The PDK used here is IHP SG13G2 with a modified .lib file: the timing, capacitance and power values were changed, while the .lef, .gds and wire RC files are unchanged. All results below are for the modified .lib, and differ from what the original PDK gives.

File: config.mk
export PLATFORM = ihp-sg13g2
export DESIGN_NAME = button_debouncer_n
export DESIGN_NICKNAME = d
export VERILOG_FILES = /design/src/rtl/button_debouncer_n.sv
export SDC_FILE = /design/constraint.sdc
export NUM_CORES = 1
export LEC_CHECK = 0
export BUFFER_PORTS_ARGS = -buffer_cell sg13g2_buf_2
export CELL_PAD_IN_SITES_DETAIL_PLACEMENT = 1
export CELL_PAD_IN_SITES_GLOBAL_PLACEMENT = 2
export CORE_UTILIZATION = 44
export CTS_BUF_LIST = sg13g2_buf_4 sg13g2_buf_8
export DETAILED_ROUTE_END_ITERATION = 7
export GPL_ROUTABILITY_DRIVEN = 0
export LIB_FILES = /design/modified/sg13g2_stdcell_typ_1p20V_25C.lib
export PLACE_DENSITY_LB_ADDON = 0.1
export SYNTH_ARGS = -nofsm -noshare
export SYNTH_HDL_FRONTEND = slang
export SYNTH_SLANG_ARGS = --single-unit
export TNS_END_PERCENT = 5
File: constraint.sdc
create_clock -name clk -period 1.8 [get_ports clk]
set_clock_uncertainty 0.15 [all_clocks]
set_input_delay 0.18 -clock clk [delete_from_list [all_inputs] [get_ports clk]]
set_output_delay 0.18 -clock clk [all_outputs]
set_load 0.01 [all_outputs]
File: src/rtl/button_debouncer_n.sv
// N-channel push-button debouncer: 2-FF sync, symmetric press/release filter, level + rise/fall pulses.
// Optional long-press pulse per channel when macro DEBOUNCE_LONGPRESS_EN is defined (btn_long tied 0 otherwise).
module button_debouncer_n #(
  parameter int N_CH          = 4,
  parameter int STABLE_CYCLES = 12_500_000,
  parameter int ACTIVE_LOW    = 0,
  parameter int LONG_CYCLES   = 125_000_000
) (
  input  logic            clk,
  input  logic            rst_n,
  input  logic [N_CH-1:0] button,
  output logic [N_CH-1:0] btn_level,
  output logic [N_CH-1:0] btn_rise,
  output logic [N_CH-1:0] btn_fall,
  output logic [N_CH-1:0] btn_long
);

  localparam int C_MAXC =
    (STABLE_CYCLES > LONG_CYCLES) ? STABLE_CYCLES : LONG_CYCLES;
  localparam int CNT_W = $clog2(C_MAXC + 1);

  localparam logic [CNT_W-1:0] C_STB_LAST =
    CNT_W'(STABLE_CYCLES - 1);

  localparam logic [N_CH-1:0] C_POL =
    (ACTIVE_LOW != 0) ? {N_CH{1'b1}} : {N_CH{1'b0}};

  logic [N_CH-1:0] w_raw;

  assign w_raw = button ^ C_POL;

  for (genvar ch = 0; ch < N_CH; ch++) begin : g_ch

    logic             r_s1;
    logic             r_s2;
    logic             r_lvl;
    logic             r_rs;
    logic             r_fl;
    logic [CNT_W-1:0] r_cnt;
    logic             w_diff;
    logic             w_done;

    assign w_diff = r_s2 ^ r_lvl;
    assign w_done = w_diff && (r_cnt == C_STB_LAST);

    // two-stage synchroniser for the asynchronous raw input
    always_ff @(posedge clk or negedge rst_n) begin
      if (!rst_n) begin
        r_s1 <= 1'b0;
        r_s2 <= 1'b0;
      end else begin
        r_s1 <= w_raw[ch];
        r_s2 <= r_s1;
      end
    end

    // stability counter: any agreeing sample restarts the window
    always_ff @(posedge clk or negedge rst_n) begin
      if (!rst_n) begin
        r_cnt <= '0;
      end else if (!w_diff || w_done) begin
        r_cnt <= '0;
      end else begin
        r_cnt <= r_cnt + 1'b1;
      end
    end

    // accepted level and single-cycle edge pulses
    always_ff @(posedge clk or negedge rst_n) begin
      if (!rst_n) begin
        r_lvl <= 1'b0;
        r_rs  <= 1'b0;
        r_fl  <= 1'b0;
      end else begin
        r_rs <= w_done & r_s2;
        r_fl <= w_done & ~r_s2;
        if (w_done) begin
          r_lvl <= r_s2;
        end
      end
    end

    assign btn_level[ch] = r_lvl;
    assign btn_rise[ch]  = r_rs;
    assign btn_fall[ch]  = r_fl;

`ifdef DEBOUNCE_LONGPRESS_EN
    localparam logic [CNT_W-1:0] C_LONG_LAST =
      CNT_W'(LONG_CYCLES - 1);
    localparam logic [CNT_W-1:0] C_LONG_DONE =
      CNT_W'(LONG_CYCLES);

    logic [CNT_W-1:0] r_hcnt;
    logic             r_long;

    // hold timer: parks one past the trigger so each press pulses once
    always_ff @(posedge clk or negedge rst_n) begin
      if (!rst_n) begin
        r_hcnt <= '0;
        r_long <= 1'b0;
      end else if (!r_lvl) begin
        r_hcnt <= '0;
        r_long <= 1'b0;
      end else begin
        r_long <= (r_hcnt == C_LONG_LAST);
        if (r_hcnt != C_LONG_DONE) begin
          r_hcnt <= r_hcnt + 1'b1;
        end
      end
    end

    assign btn_long[ch] = r_long;
`else
    assign btn_long[ch] = 1'b0;
`endif

  end : g_ch

endmodule
File: ihp-sg13g2_excerpts/config.mk
# From ihp-sg13g2/config.mk (excerpt)
# The design's config.mk overrides what is set with ?=.
export DONT_USE_CELLS += \
sg13g2_lgcp_1 \
sg13g2_sighold \
sg13g2_slgcp_1 \
sg13g2_dfrbp_2
export IO_PLACER_V ?= Metal2
export IO_PLACER_H ?= Metal3
export CORE_MARGIN ?= 17.5
export PLACE_DENSITY ?= 0.65
export MIN_ROUTING_LAYER    ?= Metal2
export MAX_ROUTING_LAYER    ?= Metal5
File: ihp-sg13g2_excerpts/tech.lef
# From ihp-sg13g2/lef/sg13g2_tech.lef (excerpt)
LAYER Metal1
  TYPE ROUTING ;
  DIRECTION HORIZONTAL ;
  PITCH 0.42 ;
  WIDTH 0.16 ;
END Metal1
LAYER Metal2
  TYPE ROUTING ;
  DIRECTION VERTICAL ;
  PITCH 0.48 ;
  WIDTH 0.20 ;
END Metal2
LAYER Metal3
  TYPE ROUTING ;
  DIRECTION HORIZONTAL ;
  PITCH 0.42 ;
  WIDTH 0.20 ;
END Metal3
LAYER Metal4
  TYPE ROUTING ;
  DIRECTION VERTICAL ;
  PITCH 0.48 ;
  WIDTH 0.20 ;
END Metal4
LAYER Metal5
  TYPE ROUTING ;
  DIRECTION HORIZONTAL ;
  PITCH 0.42 ;
  WIDTH 0.20 ;
END Metal5
# From ihp-sg13g2/lef/sg13g2_stdcell.lef (excerpt)
SITE CoreSite
  CLASS CORE ;
  SIZE 0.48 BY 3.78 ;
END CoreSite
File: ihp-sg13g2_excerpts/setRC.tcl
# From ihp-sg13g2/setRC.tcl (excerpt)
# kohm/um and pF/um, for estimates until the routed wires are extracted.
set_layer_rc -layer Metal2 -resistance 2.53519E-03 -capacitance 1.69121E-04
set_layer_rc -layer Metal3 -resistance 1.54329E-03 -capacitance 1.82832E-04
set_layer_rc -layer Metal4 -resistance 6.31424E-04 -capacitance 1.66454E-04
set_layer_rc -layer Metal5 -resistance 6.84051E-04 -capacitance 8.57431E-05
set_wire_rc -signal -resistance 2.07259E-03 -capacitance 1.73072E-04
set_wire_rc -clock -resistance 2.48603E-03 -capacitance 1.44812E-04
File: ihp-sg13g2_excerpts/modified/cells.lib
/* modified .lib (not the original values) */
/* Excerpt of the modified library that the flow read. Cells: for some kinds of gate, the type with
   the most total area after synthesis of the first run. It also covers part of the worst setup path
   after layout of the first run. Delay tables are given for some arcs of that path, cut to the rows
   and columns near its slews and loads. Where several tables fit an arc's edges, the slowest sets
   its delay; tables that set no delay on this path are left out. The other tables are samples, cut
   to their first index points. Other cells, attributes and tables are omitted. */
/* /design/modified/sg13g2_stdcell_typ_1p20V_25C.lib (modified) */
library (sg13g2_stdcell_typ_1p20V_25C) {
  delay_model : table_lookup;
  capacitive_load_unit (1,pf);
  leakage_power_unit : "1pW";
  time_unit : "1ns";
  voltage_unit : "1V";
  nom_voltage : 1.2;
  power_lut_template (POWER_7x7ds1) {
    variable_1 : input_transition_time;
    variable_2 : total_output_net_capacitance;
  }
  lu_table_template (TIMING_DELAY_7x7ds1) {
    variable_1 : input_net_transition;
    variable_2 : total_output_net_capacitance;
  }
  power_lut_template (passive_POWER_7x1ds1) {
    variable_1 : input_transition_time;
  }
  cell (sg13g2_a221oi_1) {
    area : 14.5152;
    cell_leakage_power : 164.17;
    pin (Y) {
      direction : "output";
      function : "!((A1*A2)+(B1*B2)+C1)";
      max_capacitance : 0.3;
      timing () {
        related_pin : "B2";
        timing_sense : negative_unate;
        timing_type : combinational;
        when : "(A1 * !A2 * B1 * !C1)";
        cell_rise (TIMING_DELAY_7x7ds1) {
          index_1 ("0.0186, 0.0966");
          index_2 ("0.001, 0.0234, 0.039");
          values ( \
            "0.103043, 0.294624, 0.426387", \
            "0.130816, 0.324086, 0.456169" \
          );
        }
      }
      internal_power () {
        related_pin : "C1";
        rise_power (POWER_7x7ds1) {
          index_1 ("0.0186, 0.0966, 0.174");
          index_2 ("0.001, 0.0234");
          values ( \
            "0.00295937, 0.0032075", \
            "0.0028456, 0.00301773", \
            "0.00295248, 0.00302166" \
          );
        }
      }
    }
    pin (A1) {
      direction : "input";
      capacitance : 0.00341153;
    }
    pin (A2) {
      direction : "input";
      capacitance : 0.00345284;
    }
    pin (B1) {
      direction : "input";
      capacitance : 0.00336321;
    }
    pin (B2) {
      direction : "input";
      capacitance : 0.00347368;
    }
    pin (C1) {
      direction : "input";
      capacitance : 0.00328429;
    }
  }
  cell (sg13g2_and4_1) {
    area : 14.5152;
    cell_leakage_power : 109.374;
    pin (X) {
      direction : "output";
      function : "(A*B*C*D)";
      max_capacitance : 0.3;
      timing () {
        related_pin : "B";
        timing_sense : positive_unate;
        timing_type : combinational;
        cell_rise (TIMING_DELAY_7x7ds1) {
          index_1 ("0.0966, 0.174");
          index_2 ("0.0234, 0.039");
          values ( \
            "0.223707, 0.265964", \
            "0.246934, 0.289363" \
          );
        }
      }
    }
    pin (A) {
      direction : "input";
      capacitance : 0.0021091;
    }
    pin (B) {
      direction : "input";
      capacitance : 0.00222125;
    }
    pin (C) {
      direction : "input";
      capacitance : 0.00221716;
    }
    pin (D) {
      direction : "input";
      capacitance : 0.00222424;
    }
  }
  cell (sg13g2_buf_1) {
    area : 7.2576;
    cell_leakage_power : 107.007;
    pin (X) {
      direction : "output";
      function : "A";
      max_capacitance : 0.3;
      timing () {
        related_pin : "A";
        timing_sense : positive_unate;
        timing_type : combinational;
        cell_rise (TIMING_DELAY_7x7ds1) {
          index_1 ("0.0966, 0.174");
          index_2 ("0.001, 0.0234, 0.039");
          values ( \
            "0.090442, 0.162659, 0.210234", \
            "0.113129, 0.186149, 0.233634" \
          );
        }
      }
      internal_power () {
        related_pin : "A";
        rise_power (POWER_7x7ds1) {
          index_1 ("0.0186, 0.0966");
          index_2 ("0.001, 0.0234, 0.039");
          values ( \
            "0.00382866, 0.00410336, 0.00409631", \
            "0.00364684, 0.003872, 0.00392346" \
          );
        }
      }
    }
    pin (A) {
      direction : "input";
      capacitance : 0.00235393;
    }
  }
  cell (sg13g2_dfrbpq_1) {
    area : 48.9888;
    cell_leakage_power : 520.726;
    pin (Q) {
      direction : "output";
      function : "IQ";
      max_capacitance : 0.3;
      timing () {
        related_pin : "CLK";
        timing_sense : non_unate;
        timing_type : rising_edge;
        cell_rise (TIMING_DELAY_7x7ds1) {
          index_1 ("0.0186, 0.0966, 0.174");
          index_2 ("0.0234, 0.039, 0.0648");
          values ( \
            "0.206047, 0.246331, 0.31317", \
            "0.241523, 0.281915, 0.348421", \
            "0.265283, 0.305664, 0.37216" \
          );
        }
      }
    }
    pin (CLK) {
      direction : "input";
      capacitance : 0.00268659;
      internal_power () {
        rise_power (passive_POWER_7x1ds1) {
          index_1 ("0.0186, 0.0966");
          values ( \
            "0.0127038, 0.0122596" \
          );
        }
      }
    }
    pin (D) {
      direction : "input";
      capacitance : 0.00137703;
    }
    pin (RESET_B) {
      direction : "input";
      capacitance : 0.00493406;
    }
    ff (IQ,IQN) {
      clear : "RESET_B'";
      clocked_on : "CLK";
      next_state : "D";
    }
  }
  cell (sg13g2_inv_1) {
    area : 5.4432;
    cell_leakage_power : 55.4428;
    pin (Y) {
      direction : "output";
      function : "!(A)";
      max_capacitance : 0.3;
      timing () {
        related_pin : "A";
        timing_sense : negative_unate;
        timing_type : combinational;
        cell_rise (TIMING_DELAY_7x7ds1) {
          index_1 ("0.0186, 0.0966");
          index_2 ("0.001, 0.0234");
          values ( \
            "0.0197421, 0.081501", \
            "0.0382401, 0.122284" \
          );
        }
      }
    }
    pin (A) {
      direction : "input";
      capacitance : 0.00329757;
    }
  }
  cell (sg13g2_mux2_1) {
    area : 18.144;
    cell_leakage_power : 133.023;
    pin (X) {
      direction : "output";
      function : "(!S*A0)+(S*A1)";
      max_capacitance : 0.3;
      timing () {
        related_pin : "A0";
        timing_sense : positive_unate;
        timing_type : combinational;
        cell_rise (TIMING_DELAY_7x7ds1) {
          index_1 ("0.0186, 0.0966, 0.174");
          index_2 ("0.001, 0.0234, 0.039");
          values ( \
            "0.099536, 0.188509, 0.244435", \
            "0.144279, 0.233672, 0.289719", \
            "0.174726, 0.265244, 0.321472" \
          );
        }
      }
    }
    pin (A0) {
      direction : "input";
      capacitance : 0.00364252;
    }
    pin (A1) {
      direction : "input";
      capacitance : 0.00377884;
    }
    pin (S) {
      direction : "input";
      capacitance : 0.00661591;
    }
  }
  cell (sg13g2_nand4_1) {
    area : 10.8864;
    cell_leakage_power : 99.8133;
    pin (Y) {
      direction : "output";
      function : "!(A*B*C*D)";
      max_capacitance : 0.3;
      timing () {
        related_pin : "B";
        timing_sense : negative_unate;
        timing_type : combinational;
        cell_fall (TIMING_DELAY_7x7ds1) {
          index_1 ("0.0186, 0.0966, 0.174, 0.3294");
          index_2 ("0.0234, 0.039");
          values ( \
            "0.22677, 0.338094", \
            "0.255915, 0.367785", \
            "0.283551, 0.396244", \
            "0.333813, 0.45121" \
          );
        }
      }
    }
    pin (A) {
      direction : "input";
      capacitance : 0.00252651;
    }
    pin (B) {
      direction : "input";
      capacitance : 0.0026491;
    }
    pin (C) {
      direction : "input";
      capacitance : 0.00266558;
    }
    pin (D) {
      direction : "input";
      capacitance : 0.00263942;
    }
  }
  cell (sg13g2_nor3_1) {
    area : 9.072;
    cell_leakage_power : 54.1979;
    pin (Y) {
      direction : "output";
      function : "!(A+B+C)";
      max_capacitance : 0.3;
      timing () {
        related_pin : "A";
        timing_sense : negative_unate;
        timing_type : combinational;
        cell_rise (TIMING_DELAY_7x7ds1) {
          index_1 ("0.0186, 0.0966");
          index_2 ("0.001, 0.0234, 0.039");
          values ( \
            "0.0882816, 0.316942, 0.473963", \
            "0.117691, 0.348432, 0.505945" \
          );
        }
      }
    }
    pin (A) {
      direction : "input";
      capacitance : 0.0036734;
    }
    pin (B) {
      direction : "input";
      capacitance : 0.00368716;
    }
    pin (C) {
      direction : "input";
      capacitance : 0.00353649;
    }
  }
  cell (sg13g2_o21ai_1) {
    area : 9.072;
    cell_leakage_power : 89.9144;
    pin (Y) {
      direction : "output";
      function : "!((A1+A2)*B1)";
      max_capacitance : 0.3;
      timing () {
        related_pin : "A1";
        timing_sense : negative_unate;
        timing_type : combinational;
        cell_rise (TIMING_DELAY_7x7ds1) {
          index_1 ("0.0186, 0.0966");
          index_2 ("0.001, 0.0234, 0.039");
          values ( \
            "0.0681783, 0.2281, 0.337604", \
            "0.0972553, 0.261153, 0.370945" \
          );
        }
      }
    }
    pin (A1) {
      direction : "input";
      capacitance : 0.00360756;
    }
    pin (A2) {
      direction : "input";
      capacitance : 0.00357444;
    }
    pin (B1) {
      direction : "input";
      capacitance : 0.0034343;
    }
  }
  cell (sg13g2_or3_1) {
    area : 12.7008;
    cell_leakage_power : 74.373;
    pin (X) {
      direction : "output";
      function : "(A+B+C)";
      max_capacitance : 0.3;
    }
    pin (A) {
      direction : "input";
      capacitance : 0.00321685;
    }
    pin (B) {
      direction : "input";
      capacitance : 0.00313426;
    }
    pin (C) {
      direction : "input";
      capacitance : 0.00297982;
    }
  }
  cell (sg13g2_or4_1) {
    area : 14.5152;
    pin (X) {
      direction : "output";
      function : "(A+B+C+D)";
      max_capacitance : 0.3;
      timing () {
        related_pin : "D";
        timing_sense : positive_unate;
        timing_type : combinational;
        cell_fall (TIMING_DELAY_7x7ds1) {
          index_1 ("0.3294, 0.6408, 1.263");
          index_2 ("0.001, 0.0234, 0.039");
          values ( \
            "0.212753, 0.295567, 0.334727", \
            "0.264566, 0.351327, 0.390776", \
            "0.33153, 0.43028, 0.471424" \
          );
        }
      }
    }
    pin (A) {
      direction : "input";
      capacitance : 0.00320893;
    }
    pin (B) {
      direction : "input";
      capacitance : 0.00309647;
    }
    pin (C) {
      direction : "input";
      capacitance : 0.00305584;
    }
    pin (D) {
      direction : "input";
      capacitance : 0.00295404;
    }
  }
  cell (sg13g2_tielo) {
    area : 7.2576;
    cell_leakage_power : 46.8569;
    pin (L_LO) {
      direction : "output";
      function : "0";
    }
  }
  cell (sg13g2_xnor2_1) {
    area : 14.5152;
    cell_leakage_power : 206.453;
    pin (Y) {
      direction : "output";
      function : "!(A^B)";
      max_capacitance : 0.3;
      timing () {
        related_pin : "A";
        timing_sense : non_unate;
        timing_type : combinational;
        cell_rise (TIMING_DELAY_7x7ds1) {
          index_1 ("0.0186, 0.0966");
          index_2 ("0.001, 0.0234, 0.039");
          values ( \
            "0.0718029, 0.246068, 0.364778", \
            "0.108158, 0.28853, 0.40772" \
          );
        }
      }
    }
    pin (A) {
      direction : "input";
      capacitance : 0.00500339;
    }
    pin (B) {
      direction : "input";
      capacitance : 0.0045286;
    }
  }
}
The following results are with the modified .lib, not the original.
# Yosys cells after proc, flatten, opt, wreduce, memory -nomap -nowiden

Cells that the tools add are included.

Register bits after elaboration: 128
Input bits: 6
Output and inout bits: 16
Logic and storage cells: 64

Add/sub/neg operators: 4
Equality and inequality tests: 4
Muxes and demuxes: 4
Bitwise logic cells: 16
Reductions and logical operators: 12

Operators with widths:

| cell                  | number |
|---|---|
| $add 27x1->27 const B | 4 |
| $eq 27x24->1 const B  | 4 |
| $mux 27               | 4 |
| $and 1x1->1           | 8 |
| $logic_and 1x1->1     | 4 |
| $logic_not 1->1       | 4 |
| $logic_or 1x1->1      | 4 |
| $not 1->1             | 4 |
| $xor 1x1->1           | 4 |

# Longest topological paths before layout

Gate-level depths: netlist of the first run.

Depth after elaboration: 4
Gate-level depth with buffers: 8
Depth with buffers taken out: 4

# Worst setup path after synthesis of the first run

No wires, ideal clock.

Path type: register -> register
Start: reg g_ch[2].r_cnt[0]
End: reg g_ch[2].r_lvl
Setup time: 116 ps
Data arrival time: 1,176 ps
Data required time: 1,534 ps
Path slack: 358 ps
Stages on the path, launching flop included: 8
Path buffers: 3
Path through: dfrbpq_1 -> nand4_1 -> buf_2 -> or4_1 -> buf_4 -> nor3_2 -> buf_4 -> mux2_1

Word-level cells in the longest chain between the ends: 2

RTL lines:

| element                | line | text |
|---|---|---|
| from (decl)            | 39   | `logic [CNT_W-1:0] r_cnt;` |
| from (signal assigned) | 64   | `r_cnt <= r_cnt + 1'b1;` |
| $eq 27x24->1           | 44   | `assign w_done = w_diff && (r_cnt == C_STB_LAST);` |
| $logic_and 1x1->1      | 44   |  |
| to (signal assigned)   | 78   | `r_lvl <= r_s2;` |
| to (decl)              | 36   | `logic r_lvl;` |

Every way passes these cells.
A chain may end at the register's enable or synchronous reset.

# Worst setup path after layout of the first run

Start: reg g_ch[0].r_cnt[0]
End: reg g_ch[0].r_cnt[23]

Word-level cells in the longest chain between the ends: 4

RTL lines:

| element                                               | line | text |
|---|---|---|
| from (decl)                                           | 39   |  |
| from (signal assigned)                                | 64   |  |
| branches (longest 3 deep; another with $add 27x1->27) | --   |  |
| $mux 27 (*)                                           | 61   | `end else if (!w_diff \|\| w_done) begin` |

Mark *: on every way between the ends.

# The excerpt's cells in the synthesized netlist of the first run

Instances and area:

| library cell     | number | area of all instances (sq um) |
|---|---|---|
| dfrbpq_1         | 128    | 6,270.6 |
| a221oi_1         | 48     | 696.7 |
| buf_1            | 72     | 522.5 |
| or3_1            | 41     | 520.7 |
| nor3_1           | 57     | 517.1 |
| nand4_1          | 43     | 468.1 |
| o21ai_1          | 51     | 462.7 |
| xnor2_1          | 31     | 450.0 |
| and4_1           | 18     | 261.3 |
| or4_1            | 12     | 174.2 |
| inv_1            | 21     | 114.3 |
| mux2_1           | 4      | 72.6 |
| tielo            | 1      | 7.3 |
| other types (18) | 193    | 1,941.4 |
| all cells        | 720    | 12,479.4 |

# Cell delays on the worst setup path of the routed design of the first run

Loads are pin plus wire capacitance. Wire resistance can move a delay away from a plain table lookup.

Path type: register -> register
Clock arrival at the launching flip-flop: 0.3351 ns

Arcs:

| library cell | arc      | edges        | input wire delay (ns) | slew at the input (ns) | output load (pF) | arc delay (ns) | arrival at the output (ns) |
|---|---|---|---|---|---|---|---|
| dfrbpq_1     | CLK to Q | rise to rise | 0.0000                | 0.0252                 | 0.0280           | 0.2208         | 0.5559 |
| and4_1       | B to X   | rise to rise | 0.0003                | 0.1111                 | 0.0346           | 0.2579         | 0.8140 |
| buf_1        | A to X   | rise to rise | 0.0007                | 0.1452                 | 0.0220           | 0.1726         | 0.9873 |
| nand4_1      | B to Y   | rise to fall | 0.0003                | 0.1064                 | 0.0362           | 0.3514         | 1.3390 |
| or4_1        | D to X   | fall to fall | 0.0003                | 0.3778                 | 0.0058           | 0.2389         | 1.5782 |
| a221oi_1     | B2 to Y  | fall to rise | 0.0000                | 0.0525                 | 0.0029           | 0.1317         | 1.7099 |

Data arrival time: 1.7099 ns
Data required time: 1.8588 ns
Path slack: 0.1488 ns

The following results are with the modified .lib, not the original.
==> flow_metrics.env, run 1 <==
export IMPL_status="finished, violations left"
export IMPL_violations="fanout limit"
export IMPL_critical_path_slowest_cell="nand4_1"
export IMPL_pwr_density_cell_nw_per_um2=498
export IMPL_clk_latency_ns=0.34
export IMPL_postCtsSetupBuffers=0
export IMPL_wl_metal3_um=9280
export IMPL_wirelength_metal2_um=12800
export IMPL_critPathKind="flop to flop"
export IMPL_drive_gt1_frac=0.101
export IMPL_grt_pass1_wl_um=37000
export IMPL_rows=44
export IMPL_setup_viol_count_final=0
export IMPL_grt_pass1_vias=5852
export IMPL_dieArea_um2=41400
export IMPL_io_pins=22
export IMPL_slew_headroom=0.849
export IMPL_avgSynthCellArea_um2=17.3
export IMPL_hold_viol_final=0
export IMPL_slew_viol_final=0
export IMPL_fanout_violations=1
export IMPL_crit_required_ns=1.86
export IMPL_yosysSeqAreaShare=0.502
export IMPL_grt_max_degree=17
export IMPL_layout_common_cells="dfrbpq_1 (128), buf_1 (73), nor3_1 (57), o21ai_1 (51), buf_8 (51)"
export IMPL_fin_setup_tns_ns=0
export IMPL_grt_overflow=0
export IMPL_dpl_hpwl_um=16000
export IMPL_numCtsBuffers=49
export IMPL_ant_nets=0
export IMPL_numPortBuffers=17
export IMPL_taps=0
export IMPL_period_minus_slack_ns=1.65
export IMPL_clkSinkCount=128
export IMPL_drt_iter0_markers=310
export IMPL_path_buf_inv=1
export IMPL_path_clk_slew_ns=0.03
export IMPL_drtPass1Iterations=4
export IMPL_rsz0062_at_grt="false"
export IMPL_die_width_um=203
export IMPL_area_delta_synth_final_pct=10.3
export IMPL_routed_top_layer="Metal4"
export IMPL_final_common_cell="dfrbpq_1"
export IMPL_ff2ff_setup_slack_ns=0.15
export IMPL_drc=0
export IMPL_p_leak_uw=0.739
export IMPL_antenna_cells=0
export IMPL_num_vias=5508
export IMPL_fin_nets=791
export IMPL_synth_seq_cells=128
export IMPL_cp_slowest_stage_delay_ns=0.35
export IMPL_drt_total_wl_um=22300
export IMPL_cpLargestDelayFamily="simple AND/OR/NAND/NOR gates"
export IMPL_ys_flop_type="dfrbpq_1"
export IMPL_peakVddDrop_mv=6.53
export IMPL_worstPathMaxFanout=8
export IMPL_routedWlPerCell_um=28.4
export IMPL_cap_violations=0
export IMPL_antenna_found_initial=0
export IMPL_cts_buffer_depth=3
export IMPL_ys_types=31
export IMPL_syn_inst=720
export IMPL_grt_util_all_layers=0.0738
export IMPL_cts_tree="built"
export IMPL_crit_chain="and4_1 -> buf_1 -> nand4_1 -> or4_1 -> a221oi_1"
export IMPL_hp_class="flop to flop"
export IMPL_coreArea_um2=27900
export IMPL_utilization=0.493
export IMPL_start_util=0.447
export IMPL_netlist_area_um2=12500
export IMPL_crit_arrival_ns=1.71
export IMPL_die_h_um=203
export IMPL_max_freq_mhz=606
export IMPL_cts_root_buf="buf_8"
export IMPL_start_kind="flop"
export IMPL_worst_slew_pin_slew_ns=0.378
export IMPL_htree_num_levels=5
export IMPL_via_per_inst=7.03
export IMPL_yosys_warnings=1
export IMPL_fin_crit_sh=0.917
export IMPL_wl_metal4_um=169
export IMPL_worst_setup_path_end_kind="flop"
synthesized netlist by cell type, types with 2 or more instances:
cell type	n	area [µm²]
inv_1	21	114
and2_1	16	145
or3_1	41	521
or4_1	12	174
nand4_1	43	468
buf_8	2	47.2
nor2_1	15	109
nor2b_1	10	90.7
buf_4	4	58.1
and4_1	18	261
nor4_1	20	218
buf_1	72	523
a21oi_1	3	27.2
nand2b_1	7	63.5
and3_1	6	76.2
nor3_2	3	49.0
dfrbpq_1	128	6270
xnor2_1	31	450
buf_2	14	127
mux2_1	4	72.6
nand3b_1	2	25.4
nor3_1	57	517
a221oi_1	48	697
nand2_1	29	210
xor2_1	21	305
nand3_1	38	345
o21ai_1	51	463
area by class of cell:
cell class,count,area [µm²]
repair buffers,103,867
flip-flops and latches,128,6270
multi-input cells,478,5330
clock buffers,49,1160
fillers,1815,14200
inverters,21,114
tie cells,4,29.0
worst paths after layout:
kind                                            startpoint                          end  cells after the start
min in group asynchronous                            rst_n       g_ch[3].r_s2$_DFF_PN0_                      2
worst min-delay path                g_ch[1].r_s1$_DFF_PN0_       g_ch[1].r_s2$_DFF_PN0_                      0
worst max register to register  g_ch[0].r_cnt[0]$_DFF_PN0_  g_ch[0].r_cnt[23]$_DFF_PN0_                      5
worst max-delay path            g_ch[0].r_cnt[0]$_DFF_PN0_  g_ch[0].r_cnt[23]$_DFF_PN0_                      5
worst min register to register      g_ch[1].r_s1$_DFF_PN0_       g_ch[1].r_s2$_DFF_PN0_                      0
max in group asynchronous                            rst_n       g_ch[1].r_s1$_DFF_PN0_                      4
metal layers:
layer,GRT usage,vias up
Metal2,0.195,2594
Metal1,-,2865
Metal5,0,-
Metal3,0.110,49
Metal4,0.000215,0
through the flow:
step / cell area (µm²) / hold slack (ns) / cells / setup slack, ns / power [µW]
after global routing: 13800 / 0.0305 / 783 / 0.0302 / 7050
after detailed placement: 12500 / 0.0216 / 729 / 0.182 / 4620
after CTS: 13800 / 0.0264 / 783 / 0.181 / 6900
final: 13800 / 0.0277 / 783 / 0.149 / 6860
after global placement: 12500 / 0.0218 / 729 / 0.245 / 4610
after floorplan: 12500 / 0.0203 / 723 / 0.358 / 4550
logic make-up (layout without fill, tap and decap cells):
kind of cell | count (synthesis) | in the layout | synth area share
compound gates | 103 | 103 | 0.0961
xor+xnor | 52 | 52 | 0.0605
buf+inv | 113 | 173 | 0.0696
flops | 128 | 128 | 0.502
mux | 4 | 4 | 0.00582
other cells | 1 | 4 | 0.000582
simple gates | 319 | 319 | 0.265
state kept, by name, summed over array words and instances (netlist names):
register,flops
g_ch.r_lvl,4
g_ch.r_s1,4
g_ch.r_s2,4
g_ch.r_rs,4
g_ch.r_fl,4
g_ch.r_cnt,108
repair_timing:
action	CTS	global route
endpoints found under the hold margin	5	0
endpoints found under the setup margin	0	0
hold buffers	5	0
gates resized for setup	0	0
report_power, final:
part	switching (µW)	internal, µW
sequential	18.8	4460
combinational	78.4	28.5
clock	944	1330
worst reg2reg max path, delay by kind of cell, from the launching register on:
kind            cells  stage delay (ns)
flops               1             0.22
simple gates        3             0.85
compound gates      1             0.13
buf+inv             1             0.17
No activity file was read; power rests on OpenSTA's default activity.
==> inputs of run 2 (changes only) <==
--- a/config.mk
+++ b/config.mk
@@ -5,7 +5,7 @@
 export SDC_FILE = /design/constraint.sdc
 export NUM_CORES = 1
 export LEC_CHECK = 0
-export BUFFER_PORTS_ARGS = -buffer_cell sg13g2_buf_2
+export BUFFER_PORTS_ARGS = -buffer_cell sg13g2_buf_4
 export CELL_PAD_IN_SITES_DETAIL_PLACEMENT = 1
 export CELL_PAD_IN_SITES_GLOBAL_PLACEMENT = 2
 export CORE_UTILIZATION = 44
==> constraint.sdc (replaced) <==
create_clock -name clk -period 1.8 [get_ports clk]
set_clock_uncertainty 0.15 [all_clocks]
set_input_delay 0.18 -clock clk [delete_from_list [all_inputs] [get_ports clk]]
set_output_delay 0.18 -clock clk [all_outputs]
set_load 0.02 [all_outputs]
The following results are with the modified .lib, not the original.
==> flow_metrics.env, run 2 (synthesis gave the netlist of run 1 again) <==
export IMPL_status="finished, violations left"
export IMPL_violations="fanout limit"
export IMPL_utilization=0.496
export IMPL_cts_tree="built"
export IMPL_cp_slowest_stage_delay_ns=0.26
export IMPL_dpl_hpwl_um=15500
export IMPL_drt_total_wl_um=22200
export IMPL_start_kind="flop"
export IMPL_crit_arrival_ns=1.68
export IMPL_wirelength_metal2_um=12900
export IMPL_io_pins=22
export IMPL_final_common_cell="dfrbpq_1"
export IMPL_clk_latency_ns=0.34
export IMPL_fanout_violations=1
export IMPL_wl_metal4_um=183
export IMPL_ant_nets=0
export IMPL_grt_max_degree=17
export IMPL_numCtsBuffers=49
export IMPL_clkSinkCount=128
export IMPL_htree_num_levels=5
export IMPL_top_register="g_ch.r_cnt"
export IMPL_peakVddDrop_mv=3.28
export IMPL_worst_hold_slack_ns=0.0277
export IMPL_grt_pass1_wl_um=37100
export IMPL_fin_nets=793
export IMPL_dieArea_um2=41400
export IMPL_reg2reg_from="g_ch[0].r_cnt[10]$_DFF_PN0_"
export IMPL_routedWlPerCell_um=28.3
export IMPL_dp_slack_ns=0.124
export IMPL_pwr_density_cell_nw_per_um2=496
export IMPL_slew_headroom=0.857
export IMPL_path_buf_inv=2
export IMPL_setup_viol_count_final=0
export IMPL_start_util=0.447
export IMPL_ff2ff_setup_slack_ns=0.18
export IMPL_cpLargestDelayFamily="simple AND/OR/NAND/NOR gates"
export IMPL_timing_rr_end="g_ch[0].r_cnt[22]$_DFF_PN0_"
export IMPL_antenna_cells=0
export IMPL_postCtsSetupBuffers=0
export IMPL_grt_util_all_layers=0.0742
export IMPL_rows=44
export IMPL_area_delta_synth_final_pct=10.9
export IMPL_crit_required_ns=1.86
export IMPL_fin_setup_tns_ns=0
export IMPL_critical_path_slowest_cell="and4_1"
export IMPL_cap_violations=0
export IMPL_hp_class="flop to flop"
export IMPL_cts_buffer_depth=3
export IMPL_rsz0062_at_grt="false"
export IMPL_worst_slew_pin_slew_ns=0.359
export IMPL_numPortBuffers=17
export IMPL_cts_root_buf="buf_8"
export IMPL_path_clk_slew_ns=0.03
export IMPL_wl_metal3_um=9100
export IMPL_die_width_um=203
export IMPL_drt_iter0_markers=195
export IMPL_num_vias=5454
export IMPL_antenna_found_initial=0
export IMPL_drtPass1Iterations=4
export IMPL_worstPathMaxFanout=8
export IMPL_largest_reg_flops=108
export IMPL_coreArea_um2=27900
export IMPL_grt_pass1_vias=5778
export IMPL_via_per_inst=6.95
export IMPL_finalWorstSetupSlack_ns=0.178
export IMPL_worst_setup_path_end_kind="flop"
export IMPL_slew_viol_final=0
export IMPL_drc=0
export IMPL_layout_common_cells="dfrbpq_1 (128), buf_1 (76), nor3_1 (57), o21ai_1 (51), buf_8 (49)"
export IMPL_grt_overflow=0
export IMPL_startpoint="g_ch[0].r_cnt[10]$_DFF_PN0_"
export IMPL_crit_end="g_ch[0].r_cnt[22]$_DFF_PN0_"
export IMPL_hold_viol_final=0
export IMPL_fin_crit_sh=0.901
export IMPL_drive_gt1_frac=0.0994
export IMPL_crit_chain="and4_1 -> nand4_1 -> nor3_2 -> buf_2 -> buf_1 -> a221oi_1"
export IMPL_period_minus_slack_ns=1.62
export IMPL_taps=0
export IMPL_r2r_cells=6
export IMPL_p_leak_uw=0.740
export IMPL_die_h_um=203
export IMPL_critPathKind="flop to flop"
export IMPL_max_freq_mhz=617
export IMPL_cp_depth=6
run 2: final cells by class:
cell class,instances,area (µm²)
clock buffer,49,1160
inverter,21,114
tie,4,29.0
fill,1817,14100
multi-input combinational,478,5330
sequential,128,6270
timing repair buffer,105,943
run 2: worst register-to-register path: stages (launching register included):
cell and delay [ns]:
dfrbpq_1 0.22, and4_1 0.26, nand4_1 0.25, nor3_2 0.15
buf_2 0.18, buf_1 0.21, a221oi_1 0.08
run 2: worst min-delay path by stage:
stage,cells after the start,slack (ns),to,start
2_1_floorplan,0,0.02,g_ch[0].r_s2$_DFF_PN0_,g_ch[0].r_s1$_DFF_PN0_
3_3_place_gp,0,0.02,g_ch[0].r_s2$_DFF_PN0_,g_ch[0].r_s1$_DFF_PN0_
3_5_place_dp,0,0.02,g_ch[3].r_s2$_DFF_PN0_,g_ch[3].r_s1$_DFF_PN0_
4_1_cts,0,0.03,g_ch[3].r_s2$_DFF_PN0_,g_ch[3].r_s1$_DFF_PN0_
5_1_grt,0,0.03,g_ch[3].r_s2$_DFF_PN0_,g_ch[3].r_s1$_DFF_PN0_
6_report,0,0.03,g_ch[3].r_s2$_DFF_PN0_,g_ch[3].r_s1$_DFF_PN0_
run 2: what timing repair did:
action,4_1_cts,5_1_grt
resized for setup,0,1
hold buffers,5,0
endpoints found under the hold margin,6,0
setup endpoints to repair,0,8
run 2: power by group:
group          internal (µW)  switching (µW)
Combinational           28.9            79.0
Sequential              4460            19.9
Clock                   1330             948
run 2: through the flow:
stage,power [µW],area [µm²],cells
finish,6870,13800,785
global route,7060,13800,785
CTS,6910,13800,785
detailed placement,4620,12600,731
global placement,4610,12600,731
floorplan,4560,12500,723
run 2: per-layer routing:
layer | share of wire | global-route usage | vias up
Metal1 | - | - | 2875
Metal2 | 0.58 | 0.200 | 2540
Metal3 | 0.41 | 0.107 | 39
Metal4 | 0.0082 | 0.000323 | 0
Metal5 | 0 | 0 | -
==> inputs of run 3 (changes only) <==
--- a/config.mk
+++ b/config.mk
@@ -8,6 +8,7 @@
 export BUFFER_PORTS_ARGS = -buffer_cell sg13g2_buf_4
 export CELL_PAD_IN_SITES_DETAIL_PLACEMENT = 1
 export CELL_PAD_IN_SITES_GLOBAL_PLACEMENT = 2
+export CORE_MARGIN = 17
 export CORE_UTILIZATION = 44
 export CTS_BUF_LIST = sg13g2_buf_4 sg13g2_buf_8
 export DETAILED_ROUTE_END_ITERATION = 7
The following results are with the modified .lib, not the original.
==> flow_metrics.env, run 3 (synthesis gave the netlist of run 1 again) <==
export IMPL_power_switching_uw=1040
export IMPL_r2r_cells=6
export IMPL_worst_setup_path_end_kind="flop"
export IMPL_drt_iter0_markers=306
export IMPL_critical_path_slowest_cell="nor4_2"
export IMPL_numPortBuffers=17
export IMPL_p_int_uw=5820
export IMPL_num_vias=5515
export IMPL_max_freq_mhz=602
export IMPL_coreArea_um2=27900
export IMPL_grt_overflow=0
export IMPL_layout_common_cells="dfrbpq_1 (128), buf_1 (73), nor3_1 (57), o21ai_1 (51), buf_8 (49)"
export IMPL_peakVddDrop_mv=7.85
export IMPL_rows=44
export IMPL_slew_viol_final=0
export IMPL_ctsResizeCount=0
export IMPL_cp_slowest_stage_delay_ns=0.33
export IMPL_ant_nets=0
export IMPL_fin_cells=783
export IMPL_switching_share=0.152
export IMPL_cts_tree="built"
export IMPL_drtPass1Iterations=4
export IMPL_numCtsBuffers=49
export IMPL_dpl_hpwl_um=15700
export IMPL_setup_viol_count_final=0
export IMPL_cap_violations=0
export IMPL_dieArea_um2=41000
export IMPL_taps=0
export IMPL_grt_util_all_layers=0.0746
export IMPL_grt_max_degree=17
export IMPL_slew_headroom=0.868
export IMPL_hp_class="flop to flop"
export IMPL_design_area_um2=13800
export IMPL_power_frac_seq=0.653
export IMPL_path_common_cell="buf_2"
export IMPL_drc=0
export IMPL_combPwrFrac=0.016
export IMPL_grt_pass1_vias=5843
export IMPL_rsz0062_at_grt="false"
export IMPL_top_register="g_ch.r_cnt"
export IMPL_die_h_um=202
export IMPL_antenna_found_initial=0
export IMPL_placed_area_um2=12600
export IMPL_fin_setup_tns_ns=0
export IMPL_clkSinkCount=128
export IMPL_htree_num_levels=5
export IMPL_crit_required_ns=1.85
export IMPL_critPathKind="flop to flop"
export IMPL_status="finished, violations left"
export IMPL_violations="fanout limit"
export IMPL_clk_latency_ns=0.34
export IMPL_fin_nets=791
export IMPL_crit_chain="nor4_1 -> nand2b_1 -> nor4_2 -> buf_2 -> buf_2 -> a221oi_1"
export IMPL_wirelength_metal2_um=12700
export IMPL_grt_pass1_wl_um=37000
export IMPL_pwr_density_cell_nw_per_um2=496
export IMPL_pwr_share_clk=0.331
export IMPL_worstPathMaxFanout=8
export IMPL_dpl_cell_count=729
export IMPL_fanout_violations=1
export IMPL_p_leak_uw=0.742
export IMPL_period_minus_slack_ns=1.66
export IMPL_fin_crit_sh=0.923
export IMPL_crit_arrival_ns=1.71
export IMPL_start_kind="flop"
export IMPL_cts_root_buf="buf_8"
export IMPL_wl_metal3_um=9110
export IMPL_io_pins=22
export IMPL_die_width_um=202
export IMPL_final_common_cell="dfrbpq_1"
export IMPL_via_per_inst=7.04
export IMPL_antenna_cells=0
export IMPL_whs_path_depth=0
export IMPL_area_delta_synth_final_pct=10.8
export IMPL_drive_gt1_frac=0.101
export IMPL_start_util=0.447
export IMPL_cts_buffer_depth=3
export IMPL_worst_slew_pin_slew_ns=0.331
export IMPL_routedWlPerCell_um=28.3
export IMPL_hold_viol_final=0
export IMPL_wl_metal4_um=354
export IMPL_path_clk_slew_ns=0.02
export IMPL_drt_total_wl_um=22100
export IMPL_largest_reg_flops=108
run 3: cell count changes in the layout (fill, tap and decap cells not counted), sizes merged:
| cell | before | now |
|---|---|---|
| buf | 149 | 147 |
run 3: cell type report:
type / count / area, µm²
tie: 4 / 29.0
sequential: 128 / 6270
clock buffer: 49 / 1160
inverter: 21 / 114
fill: 1796 / 14100
timing repair buffer: 103 / 931
multi-input combinational: 478 / 5330
run 3: layer usage:
metal | up-vias | GRT usage | share of wire
Metal5 | - | 0 | 0
Metal4 | 0 | 0.000760 | 0.016
Metal3 | 66 | 0.109 | 0.41
Metal2 | 2570 | 0.199 | 0.57
Metal1 | 2879 | - | -
run 3: repair_timing:
item / in CTS / in global routing
setup buffers: 0 / 0
endpoints found under the hold margin: 5 / 0
hold buffers: 5 / 0
run 3: critical path: cells and delay by family (launching register included):
family	cells	cell delay, ns
buffers and inverters	2	0.40
AO/OA/AOI/OAI	1	0.06
flip-flops	1	0.21
AND/OR/NAND/NOR	3	0.71
run 3: final timing paths:
kind / from / to / slack (ns)
max in group asynchronous: rst_n / g_ch[0].r_lvl$_DFFE_PN0P_ / 0.60
min reg2reg: g_ch[1].r_s1$_DFF_PN0_ / g_ch[1].r_s2$_DFF_PN0_ / 0.03
max: g_ch[1].r_cnt[22]$_DFF_PN0_ / g_ch[1].r_cnt[22]$_DFF_PN0_ / 0.14
min in group asynchronous: rst_n / g_ch[3].r_rs$_DFF_PN0_ / 0.32
min: g_ch[1].r_s1$_DFF_PN0_ / g_ch[1].r_s2$_DFF_PN0_ / 0.03
max reg2reg: g_ch[1].r_cnt[22]$_DFF_PN0_ / g_ch[1].r_cnt[22]$_DFF_PN0_ / 0.14
run 3: power by group through the flow:
stage	logic, µW	clock network [µW]	registers (µW)
2_1_floorplan	43.6	0	4510
3_3_place_gp	102	0	4510
3_5_place_dp	105	0	4520
4_1_cts	111	2330	4480
5_1_grt	123	2470	4480
6_report	109	2270	4480
run 3: per-stage QoR:
step                      total power, µW   util  hold slack (ns)  worst slack, ns
after CTS                            6920  0.495           0.0288            0.106
final                                6860  0.495           0.0274            0.139
after global placement               4620  0.451           0.0207            0.157
after global routing                 7070  0.495           0.0311        0.0000961
after detailed placement             4620  0.451           0.0222            0.171
after floorplan                      4560      -           0.0203            0.358
